File: src/rtl/angle_step_driver.sv
// Two-channel step/dir driver: takes a joint angle target pair, steps both joints
// toward it at a fixed rate, then pulses done and returns to idle.
module angle_step_driver #(
  parameter int STEP_DIV = 5000,
  parameter int PULSE_W  = 50,
  parameter int SETTLE   = 4
) (
  input  logic               clk,
  input  logic               reset,
  input  logic signed [12:0] th1_in,
  input  logic signed [12:0] th2_in,
  input  logic               angles_valid,
  input  logic               home,
  output logic               ready,
  output logic               busy,
  output logic               done,
  output logic               step1,
  output logic               step2,
  output logic               dir1,
  output logic               dir2,
  output logic signed [12:0] pos1,
  output logic signed [12:0] pos2
);

  localparam int DATA_W = 13;
  localparam int CNT_W  = $clog2(STEP_DIV);
  localparam int SET_W  = $clog2(SETTLE + 1);

  typedef enum logic [2:0] {IDLE, LOAD, DIR_SETUP, RUN, DONE} state_t;

  state_t                    state, state_nxt;
  logic signed [DATA_W-1:0]  tgt1, tgt2;
  logic signed [DATA_W:0]    delta1, delta2;
  logic        [DATA_W-1:0]  rem1, rem2;
  logic        [CNT_W-1:0]   cnt;
  logic        [SET_W-1:0]   scnt;
  logic                      act1, act2;
  logic                      settle_end, period_end, rem_zero, start_period;

  // Magnitude of a 14-bit delta; the delta range is +/-8191 so it always fits 13 bits.
  function automatic logic [DATA_W-1:0] mag(input logic signed [DATA_W:0] d);
    mag = d[DATA_W] ? DATA_W'(-d) : DATA_W'(d);
  endfunction

  function automatic logic signed [DATA_W-1:0] step_pos(input logic signed [DATA_W-1:0] p,
                                                        input logic neg);
    step_pos = neg ? p - DATA_W'(1) : p + DATA_W'(1);
  endfunction

  assign delta1 = $signed({tgt1[DATA_W-1], tgt1}) - $signed({pos1[DATA_W-1], pos1});
  assign delta2 = $signed({tgt2[DATA_W-1], tgt2}) - $signed({pos2[DATA_W-1], pos2});

  assign settle_end   = (state == DIR_SETUP) && (scnt == SET_W'(SETTLE - 1));
  assign period_end   = (state == RUN) && (cnt == CNT_W'(STEP_DIV - 1));
  assign rem_zero     = (rem1 == '0) && (rem2 == '0);
  // Positions advance on the edge that opens a step period, so pos changes with the rising step.
  assign start_period = (settle_end || period_end) && !rem_zero;

  always_ff @(posedge clk or posedge reset) begin
    if (reset) state <= IDLE;
    else       state <= state_nxt;
  end

  always_comb begin
    state_nxt = state;
    case (state)
      IDLE:      if (angles_valid) state_nxt = LOAD;
      LOAD:      state_nxt = DIR_SETUP;
      DIR_SETUP: if (settle_end) state_nxt = rem_zero ? DONE : RUN;
      RUN:       if (period_end && rem_zero) state_nxt = DONE;
      DONE:      state_nxt = IDLE;
      default:   state_nxt = IDLE;
    endcase
  end

  always_ff @(posedge clk or posedge reset) begin
    if (reset) begin
      tgt1 <= '0;
      tgt2 <= '0;
      pos1 <= '0;
      pos2 <= '0;
      rem1 <= '0;
      rem2 <= '0;
      dir1 <= 1'b0;
      dir2 <= 1'b0;
      cnt  <= '0;
      scnt <= '0;
      act1 <= 1'b0;
      act2 <= 1'b0;
    end else begin
      case (state)
        IDLE: begin
          if (angles_valid) begin
            tgt1 <= th1_in;
            tgt2 <= th2_in;
          end else if (home) begin
            pos1 <= '0;
            pos2 <= '0;
          end
        end
        LOAD: begin
          dir1 <= delta1[DATA_W];
          dir2 <= delta2[DATA_W];
          rem1 <= mag(delta1);
          rem2 <= mag(delta2);
          scnt <= '0;
          cnt  <= '0;
          act1 <= 1'b0;
          act2 <= 1'b0;
        end
        DIR_SETUP: scnt <= scnt + SET_W'(1);
        RUN:       cnt  <= period_end ? '0 : cnt + CNT_W'(1);
        default: ;
      endcase
      if (start_period) begin
        cnt  <= '0;
        act1 <= (rem1 != '0);
        act2 <= (rem2 != '0);
        if (rem1 != '0) begin
          pos1 <= step_pos(pos1, dir1);
          rem1 <= rem1 - DATA_W'(1);
        end
        if (rem2 != '0) begin
          pos2 <= step_pos(pos2, dir2);
          rem2 <= rem2 - DATA_W'(1);
        end
      end
    end
  end

  assign ready = (state == IDLE);
  assign busy  = (state != IDLE);
  assign done  = (state == DONE);
  assign step1 = (state == RUN) && act1 && (cnt < CNT_W'(PULSE_W));
  assign step2 = (state == RUN) && act2 && (cnt < CNT_W'(PULSE_W));

endmodule

File: config.mk
export PLATFORM = ihp-sg13g2
export DESIGN_NAME = angle_step_driver
export DESIGN_NICKNAME = d
export VERILOG_FILES = /design/src/rtl/angle_step_driver.sv
export SDC_FILE = /design/constraint.sdc
export NUM_CORES = 1
export LEC_CHECK = 0
export ABC_AREA = 1
export BUFFER_PORTS_ARGS = -buffer_cell sg13g2_buf_4
export CAP_MARGIN = 20
export CORE_UTILIZATION = 60
export DETAILED_ROUTE_END_ITERATION = 6
export PLACE_DENSITY = 0.81
export SYNTH_ARGS = -nofsm -noshare
export SYNTH_HDL_FRONTEND = slang
export SYNTH_SLANG_ARGS = --single-unit
File: constraint.sdc
create_clock -name clk -period 2.9 [get_ports clk]
set_clock_uncertainty 0.15 [all_clocks]
set_input_delay 0.145 -clock clk [delete_from_list [all_inputs] [get_ports clk]]
set_output_delay 0.145 -clock clk [all_outputs]
set_load 0.01 [all_outputs]
# --- Yosys cells after proc, flatten, opt, wreduce, memory -nomap -nowiden ---
# Cells that the tools add are included.
op_classes:
  add_sub_neg: 12
  magnitude_cmp: 1
  n_eq_ne: 9
  n_mux: 32
  reduce_logical: 22
op_table:
  columns: ["operator", "n"]
  rows:
  - ["$mux 13", 22]
  - ["$sub 13x13->14", 2]
  - ["$add 13x2->13 const B", 2]
  - ["$logic_not 13->1", 2]
  - ["$neg 13->13", 2]
  - ["$pmux 13 s2", 1]
  - ["$reduce_bool 13->1", 2]
  - ["$sub 13x1->13 const B", 2]
  - ["$sub 13x2->13 const B", 2]
  - ["$add 13x1->13 const B", 1]
  - ["$eq 13x13->1 const B", 1]
  - ["$lt 13x6->1 const B", 1]
  - ["$mux 3", 4]
  - ["$pmux 3 s4", 1]
  - ["$eq 3x2->1 const B", 3]
  - ["$logic_and 1x1->1", 9]
  - ["$ne 2x2->1 const B", 3]
  - ["$pmux 3 s2", 1]
  - ["$reduce_bool 3->1", 2]
  - ["$reduce_bool 2->1", 2]
  - ["$add 3x1->3 const B", 1]
  - ["$eq 3x1->1 const B", 1]
  - ["$eq 3x3->1 const B", 1]
  - ["$logic_not 3->1", 1]
  - ["other kinds (5)", 7]
word_totals:
  ff_bits: 101
  in_bits: 30
  out_inout_bits: 33

# --- Longest topological paths before layout ---
# Gate-level depths: netlist (run 1).
depth:
  word_depth: 6
  ltp_mapped: 23
  depth_no_buf: 22

# --- Least setup slack after synthesis (run 1) ---
# No wires, ideal clock.
synth_timing:
  path_kind: "reg-to-reg"
  from: "register pos1[0]"
  to: "register rem1[6]"
  setup_ps: 121
  arrival_ps: 1753
  setup_slack_ps: 876
  stages_incl_launch_ff: 20
  path_cell_list: "dfrbpq_1 > inv_4 > nor2_2 > o21ai_1 > nand2_2 > nand2_2 > nand2_2 > nand3_1 > nand3_1 > nand2_2 > nand3_1 > nand2_2 > nand2_2 > o21ai_1 > nand2_2 > a21oi_2 > buf_8 > nor3_1 > nand3b_1 > a21oi_2"
synth_between:
  elab_chain_len: 6
synth_lines:
  columns: ["element", "line_no", "rtl"]
  rows:
  - ["from (decl)", "21", "output logic signed [12:0] pos1,"]
  - ["from (signal assigned)", "120", "pos1 <= step_pos(pos1, dir1);"]
  - ["$sub 13x13->14 *", "50", "assign delta1 = $signed({tgt1[DATA_W-1], tgt1}) - $signed({pos1[DATA_W-1], pos1});"]
  - ["$neg 13->13", "42", "mag = d[DATA_W] ? DATA_W'(-d) : DATA_W'(d);"]
  - ["$mux 13 *", "42", null]
  - ["$mux 13 *", "91", "case (state)"]
  - ["$mux 13", "119", "if (rem1 != '0) begin"]
  - ["$mux 13 *", "115", "if (start_period) begin"]
  - ["to (signal assigned)", "104", "rem1 <= mag(delta1);"]
  - ["to (signal assigned)", "121", "rem1 <= rem1 - DATA_W'(1);"]
  - ["to (decl)", "34", "logic [DATA_W-1:0] rem1, rem2;"]
# Mark *: on every way between the ends. The rest lies on a longest branch, timed or not.
# A chain may end at the register's enable or synchronous reset.

# --- Final worst setup path (run 1) ---
layout_timing:
  from: "register pos1[0]"
  to: "register rem1[2]"
# The elaborated chain is that of the path after synthesis.

==> results of run 1 <==
## flip-flops by register name (all words and copies together), names as in the netlist
signal,flops
cnt,13
pos1,13
pos2,13
rem1,13
rem2,13
tgt1,13
tgt2,13
scnt,3
state,3
act1,1
act2,1
dir1,1
dir2,1
## cell usage after synthesis, drive strengths merged
master	count
a21o	5
a21oi	107
a22oi	14
and2	2
and3	1
buf	36
dfrbpq	101
inv	144
mux2	8
nand2	174
nand2b	11
nand3	69
nand3b	17
nand4	3
nor2	126
nor2b	14
nor3	26
nor4	2
o21ai	76
or2	1
xnor2	29
xor2	24
## power by group
part           switching, mW  internal (mW)
combinational           2.06           1.52
sequential             0.385           2.69
clock                  0.435          0.837
total                   2.88           5.04
## kinds of logic (layout without fill, tap and decap cells)
logic type | after synthesis | count (layout)
flops | 101 | 101
mux | 8 | 8
xor+xnor | 53 | 53
simple gates | 446 | 446
compound gates | 202 | 202
buf+inv | 180 | 314
## layer usage
layer   part of all wire, %  wire [um]
Metal2                   54      12200
Metal3                   43       9880
Metal4                  2.8        629
Metal5                    0          0
## timing repair
| item | CTS | global route |
|---|---|---|
| hold endpoints to repair | 28 | 0 |
| hold buffers | 28 | 0 |
| setup buffers | 0 | 0 |
| gates resized for setup | 0 | 0 |
## stage by stage
stage	cell area (sq um)	setup WS (ns)	cells
after floorplan	12700	0.659	990
after global placement	13600	0.575	1068
after detailed placement	13600	0.513	1068
after CTS	14900	0.485	1124
after global routing	14900	0.260	1124
final	14900	0.505	1124
## worst min path at each step
stage | start | to | slack (ns)
6_report | reset | pos1[3] | 0.06
5_1_grt | reset | pos1[3] | 0.08
4_1_cts | reset | pos1[3] | 0.07
3_5_place_dp | tgt1[7] | tgt1[7] | 0.14
3_3_place_gp | cnt[0] | cnt[0] | 0.14
2_1_floorplan | th1_in[0] | tgt1[0] | 0.11
## cell type report
class | instances | area, sq um
multi-input combinational | 709 | 6570
fill | 999 | 5940
sequential | 101 | 4950
timing repair buffer | 142 | 1730
inverter | 144 | 820
clock buffer | 17 | 749
clock inverter | 11 | 59.9
==> impl_summary.md, run 1 <==
Setup path
The number of logic stages on the critical path including buffering is 20. The required time of the critical path is between 2 and 3 ns. The most used cell along the critical path is sg13g2_nand2_2. The cell with the biggest individual delay on the critical path is sg13g2_dfrbpq_1. By startpoint and endpoint, the worst setup path is classified as reg2reg. The worst setup path is launched from a register. The logic depth of the worst register-to-register path is 20.

STA classifies the critical path endpoint as a register. The start point of the critical path is pos1[0]. The setup check on the worst reg-to-reg path leaves a slack of roughly 0.50 ns.

In this run the critical register-to-register path is captured at rem1[2]. For this run, the slowest stage of the critical path takes approximately 0.24 ns. The critical path goes through inv_4, nor2_2, o21ai_1, nand2_2, nand2_2, nand2_2, nand3_1, nand3_1, nand2_2, nand3_1, nand2_2, nand2_2, o21ai_1, nand2_2, a21oi_2, buf_1, nor2_1, nand2_1, nand3_1, a21oi_1. The worst register-to-register path begins at pos1[0].

The count of buffer and inverter cells on the critical path is 2. In this run the worst path has a maximum fanout of 8. The capturing element of the worst setup path is rem1[2].

Among cell families on the critical path, the largest total delay comes from simple AND/OR/NAND/NOR gates. At the worst endpoint, the arrival time is between 2 and 2.5 ns.

Layout
The number of inserted diodes is 0. For this run, the post-layout net count is around 1.1k. Once layout is complete, the utilization of the core stands at between 70% and 80%. The synthesis-to-layout area growth is 17.2%.

The library cell used most frequently in the layout, excluding fill and tap cells, is sg13g2_nand2_1. The library cells used most frequently in the layout, excluding fill and tap cells, are sg13g2_nand2_1, sg13g2_inv_1, sg13g2_nor2_1, sg13g2_a21oi_1, sg13g2_dfrbpq_1. The share of layout cells above drive strength 1 is about an eighth.

Clocking
The clock sink count is 101. The clock reaches the later pin of the worst-skew pair after ~0.30 ns. The clock tree from TritonCTS is done. The number of buffers inserted during clock tree synthesis is 17. The root buffer cell chosen for the clock tree is sg13g2_buf_8. After clock tree synthesis, the clock-pin slew on the worst setup and hold paths is approximately 0.030 ns. The maximum count of clock buffers along a single path is 2.

The H-tree generated during clock tree synthesis spans 4 levels.

Placed design
At the end of routability-driven placement, the weighted congestion stood at approximately 0.50. The wire-length estimate of the detail-placed layout is 17700 um. Input and output buffers added on the ports amount to 62.

Power
Summed over all cells, the static leakage comes to 471 nW. VDD sags by at most 11200 uV. The completed layout was analyzed and its total power is between 7 and 8 mW.

Dividing total power by cell area gives a power density of 533 nW/um^2.

Logic synthesis
The cell area that synthesis handed to floorplanning was approximately 13000 sq um. In the synthesized netlist, the number of instances is ~1000. The area fraction of the dominant cell type after synthesis is 38.9%.

The average size of a mapped cell is 12.8 sq um. The post-synthesis cell type count is 32. The parity-gate share of the synthesized area counting xor and xnor cells is under 10%. The yosys synthesis warning count is 1. When the netlist entered floorplanning its net count stood at just over 1k. The fraction of synthesized area in multiplexers is about 1.1%.

Summing the areas of all compound-gate instances in the mapped netlist gives 15.0% of the synthesized area. The dominant combinational cell family by area after synthesis is simple AND/OR/NAND/NOR gates. After Yosys synthesis, and, or, nand and nor cells account for around 30% of the synthesized area.

Sorting the synthesized cells by area gives the leading types as sg13g2_dfrbpq_1, sg13g2_nand2_1, sg13g2_a21oi_1. The share of the Yosys chip area taken by registers is 38.9%. The number of synthesized register bits is slightly above 100.

The largest total area in the synthesized netlist belongs to sg13g2_dfrbpq_1.

Flow run
The total of max-cap violations is 0.

Timing
The number of max-fanout violations in the final report is 1. Setup repair after global routing left no endpoint under its margin. In the final timing run, aggregate negative setup slack is 0 ns. The part of the cycle the worst path needs is between 80% and 90%. The setup violation total in the final timing report is 0. The max-slew violation total from the final report was 0.

For the pin with the worst max-slew slack, the measured transition is between 0.3 and 0.4 ns. On the final layout, the worst hold slack is approximately 0.06 ns. The minimum clock period after layout is between 2 and 2.5 ns.

The number of hold-slack violations in the final timing report is 0. The achievable frequency is between 400 and 500 MHz. The headroom to the max-slew limit is roughly 86%.

Global routing
Entering global routing, the biggest net connects 17 pins. The combined global-route utilization of all metal layers is 9.66%. The Metal3 demand-to-capacity share in global routing is 15.0%.

The Metal2 usage in global routing is between 20% and 30%. The number of antenna violations at the first check in global routing came to 0. The global-route wire length before repair is approximately 39000 um. Metal2 is the most crowded layer.

The final global-route overflow total is 0. Global routing consumed, on the Metal4 layer, less than 1% of the routing resources. The number of global-route vias before repair came to roughly 6.5k.

Die
In this run the vertical extent of the chip is around 180 um. The die outline area is ~33000 sq um. Across the placement rows, the number of tap cells is 0. The starting utilization of the core area is 61.0%. The initialized floorplan defines 38 standard-cell rows. The number of top-level pins is between 60 and 70. The floorplan step defined a core boundary enclosing between 20000 and 25000 sq um. The die boundary width is around 180 um.

Drt
The number of vias after detailed routing is 6503. The post-detailed-route wirelength per cell is 20.2 um. The via density per instance is approximately 5.8. The number of iterations in the first detailed-routing pass is 5. After the first detailed-routing iteration, the DRC count stood at 287. After detailed routing, the number of remaining DRC violations is 0. The number of nets still failing antenna checks after routing is 0. The wire length after detailed routing is ~23000 um.

Outcome
The run finished, with violations left. The checks that failed: max-fanout violations.

Min path
The classification of the worst-slack hold path is in2async.
Note: power is estimated with default switching activity, not from simulation.
==> run 2: changes to the inputs <==
CORE_UTILIZATION = 55   (was 60)
PLACE_DENSITY = 0.79   (was 0.81)
clock period = 2.1 ns   (was 2.9 ns; I/O delays follow)
==> impl_summary.md, run 2 (synthesis gave the netlist of run 1 again) <==
Die
The number of top-level pins is 63 (unchanged). The number of well taps is 0 (unchanged). The die outline area came to 35000 sq um (+7.3%). The starting utilization of the core area came to 56.8% (-4.2 points). The standard-cell row count was 39 (+2.6%). The die boundary width is 187 um (+3.6%).

The vertical extent of the die is 187 um (+3.6%). The area of the core region came to 22400 sq um (+7.4%).

Global routing
The final global-route overflow total came to 0 (unchanged). The number of global-route vias before repair is 6711 (+3.5%). The busiest layer in global routing is Metal2. The Metal2 usage in global routing is 23.0% (-1.7 points). The Metal4 track demand over resource is 0.0385% (-0.058 points).

The number of antenna violations at the first check in global routing was 0 (unchanged). The global-route wire length before repair came to 39000 um (+1.1%). The combined global-route utilization of all metal layers was 9.34% (-0.32 points). The largest net degree at the start of global routing is 17 (unchanged). The Metal3 demand-to-capacity share in global routing came to 15.1% (+0.10 points).

Clocking
The clock sink count is 101 (unchanged). The clock-pin slew of the registers on the worst-case setup and hold paths came to 0.03 ns (about the same). The number of buffers inserted during clock tree synthesis is 17 (unchanged). The root buffer cell is sg13g2_buf_8. The maximum level of the CTS H-tree is 4 (unchanged).

The maximum count of clock buffers along a single path came to 2 (unchanged). The clock tree from TritonCTS is done. The latest clock arrival within the worst-skew pair is 0.29 ns (about the same).

Power
The power spent charging and discharging nets is 4.46 mW (+55%). The power after layout came to 12.2 mW (+53%). The ratio of total power to cell area is 750 nW/um^2 (+41%).

The largest voltage drop on the vdd net is 13700 uV (+22%). The part of the power in the clock network was 14.4% (-1.7 points). The leakage power summed over all cells is 509 nW (+8.2%). The internal power came to 7.71 mW (+53%). The fraction of power consumed by sequential logic is 34.8% (-4.0 points). The combinational share of power is 50.7% (+5.5 points).

The switching fraction of total power is 36.7% (+0.29 points).

Setup path
Tracing the worst setup path back leads to its startpoint at pos2[1]. The longest individual stage delay on the worst path is 0.19 ns (-0.05 ns). The element type at the critical path end is a register. The highest fanout seen on the critical path is 3 (-5).

The required time of the critical path is 2.13 ns (-0.79 ns). The startpoint of the lowest-slack register-to-register path is pos2[1]. The cell with the biggest individual delay on the critical path is sg13g2_dfrbpq_2.

The critical path data arrival time was 2.19 ns (-0.23 ns). The worst setup path is launched from a register. Traced cell by cell, the critical path runs through buf_2, xor2_1, nand2_2, o21ai_1, nand2_1, buf_1, a21o_1, nor2_2, o21ai_1, nand3_1, nand3_1, nand2_2, nand3_1, nand2_1, inv_2, o21ai_1, nand2_1, nand2_1, nand3_1, nand2_1. The most used cell along the critical path is sg13g2_nand2_1.

The type of the worst setup path is reg2reg.

Timing
The max-slew violation total from the final report is 0 (unchanged). The number of max-fanout violations in the final report came to 1 (unchanged). The part of the cycle the worst path needs came to 103% (+20 points). The setup violation total in the final timing report is 4 (+4).

Setup repair after global routing could not meet its margin everywhere. The transition time of the tightest slew-check pin is 0.439 ns (+0.100 ns). The headroom to the max-slew limit is 82.5% (-4.0 points). The worst-case setup margin in the final layout was -0.0611 ns (-0.566 ns).

The minimum clock period after layout came to 2.16 ns (-0.234 ns). The number of hold-slack violations in the final timing report is 0 (unchanged). The achievable frequency is 463 MHz (+11%).

Layout
The end-of-flow core utilization is 72.5% (+1.0 points). The number of inserted diodes is 0 (unchanged). The top cell types in the final layout, fill and taps aside, are sg13g2_buf_1, sg13g2_inv_1, sg13g2_nand2_1, sg13g2_nor2_1, sg13g2_a21oi_1. The number of nets in the layout is 1262 (+10%).

The most common cell after layout, fill and taps aside is sg13g2_buf_1. The share of layout cells above drive strength 1 was 18.9% (+6.0 points). The filler cell count was 1025 (+2.6%). From synthesis to final layout, the design area changed by 27.6%.

Outcome
The final reports fail on max-fanout violations, negative setup slack. The run finished, with violations left.

Placed design
The global placer's final weighted congestion is 0.490 (-1.8%). The HPWL after detailed placement came to 17700 um (+0.51%). The number of port buffers is 62 (unchanged). The pre-CTS worst setup slack is -0.0309 ns (-0.544 ns).

Min path
The worst hold path begins at scnt[2]. The min-delay analysis places its worst path in the category reg2reg.

Drt
The number of iterations in the first detailed-routing pass is 4 (-1). The post-detailed-route wirelength per cell is 20.1 um (-0.46%). The number of remaining DRC errors is 0 (unchanged). The number of nets still failing antenna checks after routing is 0 (unchanged). The number of vias after detailed routing is 7146 (+9.9%). The number of DRC markers after the initial detailed-route iteration was 367 (+28%). The wire length after detailed routing is 25000 um (+9.9%). The via density per instance came to 5.76 (-0.47%).

Flow run
The total of max-cap violations is 0 (unchanged).
[run 2: cell count changes in the layout (fill, tap and decap cells not counted), sizes merged]
cell         delta
dlygate4sd3     +1
buf           +116
[run 2: area by class of cell]
class                   count  area (sq um)  share of cell area [%]
inverters                 144           836                    5.16
clock buffers              17           749                    4.62
clock inverters            11          59.9                   0.369
multi-input cells         709          6750                    41.6
repair buffers            259          2850                    17.6
flip-flops and latches    101          4970                    30.6
[run 2: per-layer routing]
layer / wire [um] / up-vias
Metal3: 10700 / 179
Metal4: 951 / 3
Metal1: - / 3771
Metal2: 13300 / 3193
Metal5: 30 / -
[run 2: final timing paths]
| check | end | slack, ns | cells past startpoint |
|---|---|---|---|
| max | pos2[12] | -0.06 | 20 |
| min | scnt[2] | 0.16 | 2 |
| max reg2reg | pos2[12] | -0.06 | 20 |
| min reg2reg | scnt[2] | 0.16 | 2 |
| max in group asynchronous | cnt[6] | 0.88 | 6 |
| min in group asynchronous | tgt2[3] | 0.34 | 3 |
[run 2: metrics by stage]
| stage | cell area [sq um] | setup TNS (ns) | hold WS [ns] | cells |
|---|---|---|---|---|
| 6_report | 16200 | -0.119 | 0.155 | 1241 |
| 5_1_grt | 16200 | -6.06 | 0.174 | 1241 |
| 4_1_cts | 15400 | 0 | 0.158 | 1172 |
| 3_5_place_dp | 14000 | -0.0364 | 0.138 | 1101 |
| 3_3_place_gp | 14000 | 0 | 0.132 | 1101 |
| 2_1_floorplan | 12700 | 0 | 0.0691 | 990 |
[run 2: power by group through the flow]
stage / combinational (mW) / clock, mW / sequential (mW)
final: 6.17 / 1.76 / 4.24
after global routing: 6.83 / 1.85 / 4.32
after CTS: 5.31 / 1.78 / 4.21
after detailed placement: 5.10 / 0 / 4.23
after global placement: 4.96 / 0 / 4.20
after floorplan: 3.93 / 0 / 4.13
[run 2: timing repair]
action	in CTS	in global routing
pin swaps	3	41
cloned	0	0
hold buffers	29	0
setup buffers	14	72
gates resized for setup	7	77
endpoints found under the setup margin	12	70
hold endpoints to repair	32	0
[run 2: worst max-delay path: cells and delay by family, from the launching register on]
kind / cells / cell delay (ns)
and+or+nand+nor: 12 / 0.94
AOI/OAI and AO/OA: 4 / 0.42
buffers and inverters: 3 / 0.21
DFF: 1 / 0.19
xor gates and xnor gates: 1 / 0.13
